`config.mk`:
```
export PLATFORM = asap7
export DESIGN_NAME = multicycle_ctrl
export DESIGN_NICKNAME = d
export VERILOG_FILES = /design/src/rtl/multicycle_ctrl.sv
export SDC_FILE = /design/constraint.sdc
export NUM_CORES = 1
export LEC_CHECK = 0
export ABC_AREA = 1
export BUFFER_PORTS_ARGS = -buffer_cell BUFx2_ASAP7_75t_R
export CORE_AREA = 1 1 10.1 10.3
export CORNER = TC
export CTS_CLUSTER_SIZE = 12
export DETAILED_ROUTE_END_ITERATION = 10
export DIE_AREA = 0 0 11.1 11.3
export PLACE_DENSITY = 0.92
export SYNTH_ARGS = -nofsm -noshare
export SYNTH_HDL_FRONTEND = slang
export SYNTH_SLANG_ARGS = --single-unit
```
`constraint.sdc`:
```
# times in ps, capacitances in fF
create_clock -name clk -period 396 [get_ports clk]
set_input_delay 99 -clock clk [delete_from_list [all_inputs] [get_ports clk]]
set_output_delay 99 -clock clk [all_outputs]
set_load 3 [all_outputs]
```
`src/rtl/multicycle_ctrl.sv`:
```
// multicycle_ctrl: main control FSM for the multicycle LEGv8 core (fetch/decode/execute/mem/writeback sequencing)
//   in : clk, reset (async, active-high), op = IR[31:21], zero, imem_ready, dmem_ready
//   out: imem_req, dmem_req, mem_write, ir_write, pc_write, pc_src, reg2loc, alu_src, alu_ctrl,
//        reg_write, mem_to_reg, busy, trap (sticky), retired (wrapping instruction count)
module multicycle_ctrl #(
    parameter int TIMEOUT = 16,
    parameter int CNT_W   = 32
) (
    input  logic             clk,
    input  logic             reset,
    input  logic [10:0]      op,
    input  logic             zero,
    input  logic             imem_ready,
    input  logic             dmem_ready,
    output logic             imem_req,
    output logic             dmem_req,
    output logic             mem_write,
    output logic             ir_write,
    output logic             pc_write,
    output logic             pc_src,
    output logic             reg2loc,
    output logic             alu_src,
    output logic [3:0]       alu_ctrl,
    output logic             reg_write,
    output logic             mem_to_reg,
    output logic             busy,
    output logic             trap,
    output logic [CNT_W-1:0] retired
);
    localparam int WW = $clog2(TIMEOUT + 1);
    localparam logic [3:0] IDLE   = 4'd0;
    localparam logic [3:0] FETCH  = 4'd1;
    localparam logic [3:0] DECODE = 4'd2;
    localparam logic [3:0] EXEC_R = 4'd3;
    localparam logic [3:0] EXEC_I = 4'd4;
    localparam logic [3:0] WB_ALU = 4'd5;
    localparam logic [3:0] ADDR   = 4'd6;
    localparam logic [3:0] MEM_RD = 4'd7;
    localparam logic [3:0] WB_MEM = 4'd8;
    localparam logic [3:0] MEM_WR = 4'd9;
    localparam logic [3:0] BRANCH = 4'd10;
    localparam logic [3:0] TRAP   = 4'd11;

    logic [3:0]    state, nxt;
    logic [WW-1:0] wcnt;
    logic          is_stur, is_cbz, wait_to, waiting, retire;
    logic [3:0]    r_ctrl;

    assign is_stur = op == 11'b11111000000;
    assign is_cbz  = op[10:3] == 8'b10110100;
    assign wait_to = wcnt == WW'(TIMEOUT - 1);
    assign waiting = state == FETCH || state == MEM_RD || state == MEM_WR;
    assign retire  = state == WB_ALU || state == WB_MEM || state == BRANCH || (state == MEM_WR && dmem_ready);
    assign r_ctrl  = op == 11'b11001011000 ? 4'b0110 :
                     op == 11'b10001010000 ? 4'b0000 :
                     op == 11'b10101010000 ? 4'b0001 : 4'b0010;

    always_comb begin
        nxt = state;
        case (state)
            IDLE:                   nxt = FETCH;
            FETCH:                  nxt = imem_ready ? DECODE : wait_to ? TRAP : FETCH;
            DECODE:
                casez (op)
                    11'b11111000010,
                    11'b11111000000:  nxt = ADDR;
                    11'b10110100???:  nxt = BRANCH;
                    11'b1001000100?,
                    11'b1101000100?:  nxt = EXEC_I;
                    11'b10001011000,
                    11'b11001011000,
                    11'b10001010000,
                    11'b10101010000:  nxt = EXEC_R;
                    default:          nxt = TRAP;
                endcase
            EXEC_R, EXEC_I:         nxt = WB_ALU;
            WB_ALU, WB_MEM, BRANCH: nxt = FETCH;
            ADDR:                   nxt = is_stur ? MEM_WR : MEM_RD;
            MEM_RD:                 nxt = dmem_ready ? WB_MEM : wait_to ? TRAP : MEM_RD;
            MEM_WR:                 nxt = dmem_ready ? FETCH : wait_to ? TRAP : MEM_WR;
            default:                nxt = TRAP;
        endcase
    end

    // wait counter restarts on every entry into a waiting state and counts only stalled cycles
    always_ff @(posedge clk or posedge reset) begin
        if (reset) begin
            state   <= IDLE;
            wcnt    <= '0;
            retired <= '0;
        end else begin
            state   <= nxt;
            wcnt    <= (waiting && nxt == state) ? wcnt + 1'b1 : '0;
            retired <= retired + CNT_W'(retire);
        end
    end

    assign imem_req   = state == FETCH;
    assign dmem_req   = state == MEM_RD || state == MEM_WR;
    assign mem_write  = state == MEM_WR;
    assign ir_write   = state == FETCH && imem_ready;
    assign pc_src     = state == BRANCH && zero;
    assign pc_write   = ir_write || pc_src;
    assign reg2loc    = (state == DECODE && (is_stur || is_cbz)) || (state == ADDR && is_stur) ||
                        state == MEM_WR || state == BRANCH;
    assign alu_src    = state == EXEC_I || state == ADDR;
    assign alu_ctrl   = state == EXEC_R ? r_ctrl :
                        state == EXEC_I ? (op[9] ? 4'b0110 : 4'b0010) :
                        state == ADDR   ? 4'b0010 :
                        state == BRANCH ? 4'b0111 : 4'b0000;
    assign reg_write  = state == WB_ALU || state == WB_MEM;
    assign mem_to_reg = state == WB_MEM;
    assign busy       = state != IDLE && state != TRAP;
    assign trap       = state == TRAP;
endmodule

```
; ---- Yosys cells after proc, flatten, opt, wreduce, memory -nomap -nowiden
; Cells that the tools add are included.
; W data, S select, Z words.
[classes]
addsub = 2
n_reduce_logical = 26
muxes = 18
n_eq_ne = 23
[op_table]
columns = cell, count
row1 = $eq A11 B11 Y1 const B, 6
row2 = $add A32 B1 Y32, 1
row3 = $pmux W4 S7, 1
row4 = $mux W4, 6
row5 = $eq A10 B10 Y1 const B, 2
row6 = $mux W3, 6
row7 = $eq A4 B3 Y1 const B, 4
row8 = $eq A4 B4 Y1 const B, 4
row9 = $pmux W4 S4, 1
row10 = $logic_or A1 B1 Y1, 12
row11 = $eq A4 B2 Y1 const B, 2
row12 = $eq A8 B8 Y1 const B, 1
row13 = $reduce_or A4 Y1, 2
row14 = $logic_and A1 B1 Y1, 7
row15 = $mux W2, 3
row16 = $reduce_or A2 Y1, 3
row17 = $add A5 B1 Y5 const B, 1
row18 = $eq A5 B4 Y1 const B, 1
row19 = $mux W5, 1
row20 = $eq A4 B1 Y1 const B, 1
row21 = $eq A4 B4 Y1, 1
row22 = $logic_not A4 Y1, 1
row23 = $ne A4 B4 Y1 const B, 1
row24 = $reduce_bool A4 Y1, 1
[word_totals]
wordCells = 72
out_inout_bits = 48
register_bits = 41

; ---- Depth between registers and ports, before layout
; Gate-level depths: netlist of run 1.
[depth]
ltp_word = 7
depth_mapped = 12

; ---- Worst setup path before layout of run 1
; No wires, ideal clock.
[synth_path]
path_kind = reg2reg
from = register state[3]
to = register retired[29]
setup_ps = 19.0
stages_incl_launch_ff = 10
t_required_ps = 377.0
n_path_buf = 0
arrival_time_ps = 353.5
path_slack_ps = 23.6
path_cell_list = DFFASRHQNx1 > INVx2 > NOR2x1 > NAND2x2 > NAND3x1 > OAI21x1 > NOR3x2 > NAND3x1 > NOR3x1 > XOR2x2
[synth_via]
elab_chain_len = 5
[synth_lines]
columns = item, line_no
row1 = start: declaration, 44  ; logic [3:0] state, nxt;
row2 = start signal: assignment, 92  ; state <= nxt;
row3 = $eq A4 B3 Y1 / $eq A4 B4 Y1 (equally long branches), 53  ; assign retire = state == WB_ALU || state == WB_MEM || state == BRANCH || (state == MEM_WR && dmem_ready);
row4 = $logic_or A1 B1 Y1 (2 in a row), 53
row5 = $logic_or A1 B1 Y1 *, 53
row6 = $add A32 B1 Y32 *, 94  ; retired <= retired + CNT_W'(retire);
row7 = end signal: assignment, 94
row8 = end: declaration, 28  ; output logic [CNT_W-1:0] retired
; Mark *: on every way between the ends. The rest lies on a longest branch, timed or not.

; ---- Worst setup path in the final report of run 1
[layout_path]
from = register state[2]
to = output port alu_ctrl[1]
[layout_via]
elab_chain_len = 5
[layout_lines]
columns = item, line_no
row1 = $eq A4 B4 Y1, 110  ; state == BRANCH ? 4'b0111 : 4'b0000;
row2 = $mux W3, 110
row3 = $mux W3, 109  ; state == ADDR ? 4'b0010 :
row4 = $mux W3, 108  ; state == EXEC_I ? (op[9] ? 4'b0110 : 4'b0010) :
row5 = $mux W3 *, 107  ; assign alu_ctrl = state == EXEC_R ? r_ctrl :
row6 = end: declaration, 23  ; output logic [3:0] alu_ctrl,
; Marked as above.

==> results.ini, run 1 <==
[grt]
grt_pass1_vias = 3194
grt_pass1_wl_um = 1360
grtUsageTotal = 0.0823
grt_max_degree = 42
grt_overflow = 0

[pwr]
switching_share = 0.306
power.switching_uw = 46.6
leakage_nw = 48.6
intPower_uw = 106
ir_drop_mv = 1.36
power_density_mw_per_mm2 = 2700
pwr-share-clk = 0.392
p_total_uw = 152
pwr-share-seq = 0.513
combPwrFrac = 0.095

[cts]
tritoncts = built
cts_made_buffers = 5
clkSinkCount = 41
ctsLongestPathBuffers = 2
clkTransAtPathRegs_ps = 32
htree_levels = 2
clock_latency_ps = 53
clockRootBuffer = BUFx2
cts_hold_buf = 0

[synth]
yosys_warnings = 1
synth_cells = 348
synthTopCellsByArea = DFFASRHQNx1, XOR2x2, NOR2x1, NAND2x1, INVx1
async_reset_ff_frac = 1.00
avgSynthCellArea_um2 = 0.132
synthTopCellsByCount = INVx1, NOR2x1, DFFASRHQNx1
synthFlopType = DFFASRHQNx1
yosysTopAreaCellShare = 0.338
syn-cell-area_um2 = 46.0
ys_seq_area_frac = 0.338
ys_ff_latch = 41
netlist-cell-type-count = 35
yosys.area.top_type = DFFASRHQNx1
synth.most_common_cell = INVx1

[placed_design]
dp_hpwl_um = 683
placedCellCount = 517
io_buffers = 62
place.gp.congestion = 0.540
post-place-ws_ps = 7.51
dpl_cell_area_um2 = 54.1

[critical_path]
timing_worst_setup_path_type = reg2out
worstPathRequired_ps = 297
crit_path_max_fanout = 6
cp-start-kind = register
reg2reg_setup_slack_ps = 7
arrival_ps = 293
r2r_cells = 12
end_kind = output pin
reg2reg_from = state[2]
r2r_end = retired[29]

[sta]
rsz0062_at_grt = true
finalCriticalPeriod_ps = 392
final-setup-viol-count = 0
hold_violations = 0
tns_ps = 0
layout_setup_ws_ps = 3.76
skew_ps = 5.68
slew_headroom = 0.614
slew_violations = 0
hold_ws_ps = 63.8
fin_crit_sh = 0.990
tightest_slew_ps = 123
fmax_mhz = 2550

[hold_path]
hold_end = retired[28]
hp-class = reg2reg
hold_start = retired[28]
hold_depth = 1

[job]
drv_cap = 0

[floorplanning]
core_area_um2 = 83.3
die_x_um = 11.1
row_count = 34
boundaryPins = 64
initial_core_util = 0.552
dieArea_um2 = 125
die_h_um = 11.3

[layout]
drive_above_1_share = 0.334
area_growth_pct = 22.6
instances_no_fill = 538
final_util = 0.677
antennaDiodeCount = 0
final_nets = 486
final_area_um2 = 56.4

[run_status]
status = complete, no violations

[detailed_routing]
vias = 3180
vias_per_cell = 5.91
drtIter0Drc = 48
wl_per_cell_um = 1.58
routed_wl_um = 849
firstDrtPassIters = 3
drcViolationCount = 0
ant_nets = 0

[placed cells by master (no fill, tap or decap), types with 3 or more instances in the layout]
cell / instances
BUFx2: 67
INVx1: 64
NOR2x1: 46
DFFASRHQNx1: 41
TIEHIx1: 41
NAND2x1: 33
XOR2x2: 28
AND3x1: 22
NOR3x1: 15
BUFx3: 13
NAND3x1: 12
AND2x2: 11
NOR2x2: 8
AO21x1: 7
INVx2: 6
NAND2x2: 6
OAI21x1: 6
OR4x1: 5
AND4x1: 5
AOI21x1: 5
BUFx6f: 4
OA21x2: 3
[power groups by stage]
stage	Sequential [mW]	Combinational, mW	Clock (mW)
global route	0.0781	0.0155	0.0634
global placement	0.0810	0.0140	0
detailed placement	0.0810	0.0142	0
finish	0.0781	0.0145	0.0597
CTS	0.0781	0.0142	0.0603
floorplan	0.0811	0.00935	0
[registers in the layout (all words and copies together), names as in the netlist]
name     count
wcnt         5
retired     32
state        4
[metal layers]
metal  GRT usage  wire length [um]  vias up  part of all wire
M7             0                 0        -                 0
M6             0                 0        0                 0
M5        0.0249                26        0             0.031
M4        0.0333               101       31              0.12
M3         0.180               456      182              0.54
M2         0.162               265     1693              0.31
M1             -                 -     1274                 -
[worst max-delay path, stage by stage, from the launching register on]
cell	delay, ps
DFFASRHQNx1	87
INVx4	23
NOR2x2	24
NAND2x1	28
INVx2	16
AO221x1	34
BUFx2	25
[how the worst max path moves through the flow]
stage          startpoint          end  slack, ps
6_report         state[2]  alu_ctrl[1]          4
2_1_floorplan    state[3]  retired[29]         24
4_1_cts          state[2]  alu_ctrl[2]        0.7
5_1_grt          state[2]      reg2loc         -6
3_5_place_dp        op[6]      wcnt[0]          8
3_3_place_gp        op[6]      wcnt[0]         17
[cell type report]
cell class                 count  area (um^2)
clock buffer                   7        0.612
timing repair buffer          78         6.17
multi-input combinational    230         27.0
fill                         387         26.9
sequential                    41         15.5
tap                           68         1.98
tie                           42         1.84
inverter                      72         3.31
[cell families after synthesis]
kind of cell	share of synthesized area
other cells	0.00190
compound gates	0.0637
xor+xnor	0.109
buf+inv	0.0792
flops	0.338
simple gates	0.409
[what timing repair did]
item | CTS | global route
setup endpoints to repair | 5 | 4
gates resized for setup | 1 | 6
setup buffers | 7 | 7
pin swaps | 1 | 3
Power figures use the tool's default switching activity.
==> run 2: changes to the inputs <==
--- a/config.mk
+++ b/config.mk
@@ -7,12 +7,12 @@
 export LEC_CHECK = 0
 export ABC_AREA = 1
 export BUFFER_PORTS_ARGS = -buffer_cell BUFx2_ASAP7_75t_R
-export CORE_AREA = 1 1 10.1 10.3
+export CORE_AREA = 1 1 8.5 12.4
 export CORNER = TC
 export CTS_CLUSTER_SIZE = 12
 export DETAILED_ROUTE_END_ITERATION = 10
-export DIE_AREA = 0 0 11.1 11.3
-export PLACE_DENSITY = 0.92
+export DIE_AREA = 0 0 9.5 13.4
+export PLACE_DENSITY = 0.91
 export SYNTH_ARGS = -nofsm -noshare
 export SYNTH_HDL_FRONTEND = slang
 export SYNTH_SLANG_ARGS = --single-unit
==> run 2 against run 1 <==
Effect of this change: critical path depth increased by 6; count of clock-buffer cells in the layout unchanged; clock skew fell by 2.2 ps; worst setup slack got worse by 3.3 ps; worst hold slack gained 0.49 ps; wire length increased by 1.1%; global-route usage is 0.11 points higher; clock power up 26%; power is 10% higher; register-to-register slack worse by 6 ps; largest power group unchanged.
==> results.ini, run 2 (synthesis gave the netlist of run 1 again) <==
[cts]
clockRootBuffer = BUFx4
tritoncts = built
clkSinkCount = 41
htree_levels = 2
cts_made_buffers = 5
ctsLongestPathBuffers = 2
clkTransAtPathRegs_ps = 24
clock_latency_ps = 56

[critical_path]
cpPeakStageDelay_ps = 83
timing_worst_setup_path_type = reg2reg
worstPathRequired_ps = 436
reg2reg_from = state[1]
r2r_cells = 12
cp-start-kind = register
cpMostUsedCell = BUFx3
crit_path_max_fanout = 9
crit_start = state[1]
path_cells = BUFx3 > INVx3 > NOR2x2 > NAND2x2 > BUFx3 > NOR2x1 > OAI21x1 > BUFx3 > NOR3x2 > NAND3x1 > NOR3x1 > XOR2x2
arrival_ps = 436
end_kind = register
r2r_end = retired[29]
reg2reg_setup_slack_ps = 0.4
slowest_stage = DFFASRHQNx1

[sta]
hold_violations = 0
final-setup-viol-count = 0
finalCriticalPeriod_ps = 396
rsz0062_at_grt = true
slew_violations = 0
layout_setup_ws_ps = 0.444
slew_headroom = 0.600
fin_crit_sh = 0.999
tightest_slew_ps = 128
skew_ps = 3.50
fmax_mhz = 2530

[grt]
grt_max_degree = 42
grtUsageTotal = 0.0834
grt_overflow = 0
grt_pass1_wl_um = 1390
grt_pass1_vias = 3131

[run_status]
status = complete, no violations

[hold_path]
hold_start = retired[24]
hold_end = retired[24]
hp-class = reg2reg
hold_depth = 1

[placed_design]
io_buffers = 62
place.gp.congestion = 0.582
post-place-ws_ps = 7.56
dp_hpwl_um = 692

[layout]
final_nets = 483
top_register = retired
final_common_cell = INVx1
biggestRegsByFlops = retired: 32 flops, wcnt: 5 flops, state: 4 flops
drive_above_1_share = 0.321
final_util = 0.686
layout.cells.most_common_list = INVx1, BUFx2, NOR2x1
largest_reg_flops = 32
area_growth_pct = 22.9
antennaDiodeCount = 0

[pwr]
power_density_mw_per_mm2 = 2970
ir_drop_mv = 1.70
leakage_nw = 47.9

[detailed_routing]
drtIter0Drc = 58
vias = 3250
ant_nets = 0
drcViolationCount = 0
firstDrtPassIters = 3
routed_wl_um = 858
vias_per_cell = 5.91
wl_per_cell_um = 1.56

[floorplanning]
boundaryPins = 64
initial_core_util = 0.558
row_count = 41
core_area_um2 = 82.5
die_h_um = 13.4
dieArea_um2 = 127
die_x_um = 9.50

[job]
drv_cap = 0

[run 2: cell types whose count changed in the layout (fill, tap and decap cells not counted), sizes merged]
| cell | previous run | this run |
|---|---|---|
| BUF | 85 | 82 |
| INV | 72 | 73 |
[run 2: worst max-delay path by stage]
stage | to | slack [ps] | cells after the start
floorplan | retired[29] | 24 | 9
global placement | wcnt[0] | 17 | 11
CTS | reg2loc | 3 | 8
finish | retired[29] | 0.4 | 12
detailed placement | wcnt[0] | 8 | 11
global route | retired[29] | -5 | 12
[run 2: cell type report]
cell class | instances | area (um^2)
multi-input cells | 230 | 26.8
inverters | 72 | 3.28
clock inverters | 1 | 0.0729
clock buffers | 7 | 0.758
repair buffers | 75 | 5.89
flip-flops and latches | 41 | 15.5
tie cells | 42 | 1.84
well taps | 82 | 2.39
fillers | 376 | 25.9
[run 2: metrics by stage]
| step | hold slack (ps) | cells | power (mW) | TNS [ps] | area, um^2 |
|---|---|---|---|---|---|
| detailed placement | 65.2 | 531 | 0.0953 | 0 | 54.5 |
| global route | 64.4 | 550 | 0.173 | -21.1 | 56.6 |
| global placement | 63.0 | 531 | 0.0951 | 0 | 54.5 |
| floorplan | 60.7 | 388 | 0.0905 | 0 | 47.7 |
| finish | 64.3 | 550 | 0.168 | 0 | 56.6 |
| CTS | 64.1 | 547 | 0.168 | 0 | 56.3 |
[run 2: critical path: cells and delay by family (launching register included)]
kind            cells  cell delay [ps]
compound gates      1               15
xor+xnor            1               35
buf+inv             4               99
flops               1               83
simple gates        6              141
[run 2: layer usage]
| metal | track usage | vias up | wire, um |
|---|---|---|---|
| M7 | 0 | - | 0 |
| M4 | 0.0229 | 35 | 74 |
| M3 | 0.197 | 181 | 491 |
| M6 | 0 | 0 | 0 |
| M2 | 0.154 | 1765 | 257 |
| M1 | - | 1269 | - |
| M5 | 0.0282 | 0 | 34 |
[run 2: power breakdown]
group          internal [mW]  switching, mW
clock                 0.0348         0.0402
combinational        0.00374         0.0107
sequential            0.0784      0.0000458
[run 2: what timing repair did]
| item | 4_1_cts | 5_1_grt |
|---|---|---|
| setup endpoints to repair | 3 | 2 |
| endpoints found under the hold margin | 0 | 0 |
| resized for setup | 1 | 0 |
| pin swaps | 0 | 3 |
| setup buffers | 8 | 3 |
| gates cloned | 0 | 0 |
| hold buffers | 0 | 0 |
==> run 3: changes to the inputs <==
==> config.mk (replaced) <==
export PLATFORM = asap7
export DESIGN_NAME = multicycle_ctrl
export DESIGN_NICKNAME = d
export VERILOG_FILES = /design/src/rtl/multicycle_ctrl.sv
export SDC_FILE = /design/constraint.sdc
export NUM_CORES = 1
export LEC_CHECK = 0
export ABC_AREA = 1
export BUFFER_PORTS_ARGS = -buffer_cell BUFx4_ASAP7_75t_R
export CORE_AREA = 1 1 10.1 10.3
export CORNER = TC
export CTS_CLUSTER_SIZE = 12
export DETAILED_ROUTE_END_ITERATION = 10
export DIE_AREA = 0 0 11.1 11.3
export PLACE_DENSITY = 0.92
export SYNTH_ARGS = -nofsm -noshare
export SYNTH_HDL_FRONTEND = slang
export SYNTH_SLANG_ARGS = --single-unit
==> run 3 against run 2 <==
Effect of this change: final area is 3.9% higher; critical path depth is 6 lower; via count is 2.7% higher; sequential power is 0.5% lower; critical path type is now reg2out; cell count is 1.3% lower; maximum frequency is 2.1% higher; die area is 1.5% lower; combinational power is 13% higher; register-to-register slack better by 21 ps; sequential share of layout area is 1.0 points lower.
==> results.ini, run 3 (synthesis gave the netlist of run 1 again) <==
[layout]
top_register = retired
area_growth_pct = 27.8
final_nets = 490
biggestRegsByFlops = retired: 32 flops, wcnt: 5 flops, state: 4 flops
antennaDiodeCount = 0
nFillCells = 398
final_area_um2 = 58.8
largest_reg_flops = 32
final_util = 0.706
layout.cells.most_common_list = INVx1, BUFx4, NOR2x1
final_common_cell = INVx1
drive_above_1_share = 0.345

[grt]
grt_pass1_vias = 3225
grt_max_degree = 42
grt_pass1_wl_um = 1400
grtUsageTotal = 0.0847
grt_overflow = 0

[sta]
fin_crit_sh = 0.978
hold_violations = 0
tightest_slew_ps = 130
skew_ps = 5.89
layout_setup_ws_ps = 8.66
hold_ws_ps = 62.1
tns_ps = 0
slew_headroom = 0.594
final-setup-viol-count = 0
slew_violations = 0
fmax_mhz = 2580
finalCriticalPeriod_ps = 387

[critical_path]
slowest_stage = DFFASRHQNx1
timing.critical_path.buf_inv = 2
timing_worst_setup_path_type = reg2out
path_cells = NAND2x1 > NOR2x1 > NOR2x2 > INVx2 > AO32x1 > BUFx4
crit_path_max_fanout = 5
cpPeakStageDelay_ps = 86
worstPathRequired_ps = 297
cp-start-kind = register
end_kind = output pin
arrival_ps = 288
crit_family = flip-flops

[cts]
cts_made_buffers = 5
clockRootBuffer = BUFx2
clock_latency_ps = 54
htree_levels = 2
tritoncts = built
clkSinkCount = 41
cts_hold_buf = 0
ctsLongestPathBuffers = 2
clkTransAtPathRegs_ps = 37

[pwr]
intPower_uw = 108
combPwrFrac = 0.103
pwr-share-clk = 0.405
ir_drop_mv = 1.47
leakage_nw = 55.1
switching_share = 0.317
power_density_mw_per_mm2 = 2700
power.switching_uw = 50.2
pwr-share-seq = 0.493

[detailed_routing]
vias_per_cell = 6.15
drtIter0Drc = 50
routed_wl_um = 878
ant_nets = 0
wl_per_cell_um = 1.62
vias = 3339
firstDrtPassIters = 3
drcViolationCount = 0

[run_status]
status = complete, no violations

[job]
drv_cap = 0

[placed_design]
dpl_cell_area_um2 = 56.0
dp_hpwl_um = 682
post-place-ws_ps = 12.4
place.gp.congestion = 0.536
io_buffers = 62

[floorplanning]
initial_core_util = 0.552
row_count = 34
core_area_um2 = 83.3
die_x_um = 11.1
die_h_um = 11.3
dieArea_um2 = 125
boundaryPins = 64

[hold_path]
hp-class = reg2reg

## run 3: final timing paths
kind                        startpoint     endpoint  slack, ps  cells past startpoint
max in group asynchronous        reset      wcnt[1]        271                      3
setup / recovery              state[1]  alu_ctrl[2]          9                      6
min in group asynchronous        reset  retired[11]         84                      3
hold reg to reg            retired[10]  retired[10]         62                      1
hold / removal             retired[10]  retired[10]         62                      1
setup reg to reg              state[1]  retired[31]         21                     12
## run 3: power groups by stage
stage | clock [mW] | sequential, mW | combinational, mW
global placement | 0 | 0.0810 | 0.0157
CTS | 0.0650 | 0.0780 | 0.0159
detailed placement | 0 | 0.0810 | 0.0159
floorplan | 0 | 0.0811 | 0.00935
finish | 0.0641 | 0.0780 | 0.0163
global route | 0.0683 | 0.0779 | 0.0173
## run 3: final cells by class
class,count,area (um^2),share of cell area
clock buffer,7,0.612,0.0104
sequential,41,15.5,0.264
inverter,72,3.32,0.0566
tie,42,1.84,0.0313
clock inverter,1,0.0729,0.00124
tap,68,1.98,0.0337
multi-input combinational,230,27.1,0.462
timing repair buffer,82,8.27,0.141
## run 3: per-stage QoR
stage	total power, mW	cells
after detailed placement	0.0970	518
after global routing	0.164	543
after CTS	0.159	536
after global placement	0.0967	518
after floorplan	0.0905	388
final	0.158	543
## run 3: metal layers
metal	vias to the layer above	track usage	wire, um	share of wire
M7	-	0	0	0
M6	0	0	0	0
M5	0	0.0259	28	0.032
M4	33	0.0271	87	0.099
M3	211	0.181	467	0.53
M2	1813	0.178	295	0.34
M1	1282	-	-	-
## run 3: what timing repair did
item                                   CTS  global route
endpoints found under the hold margin    0             0
setup buffers                           10             7
resized for setup                        1            10
setup endpoints to repair                5             3
pin swaps                                2             2
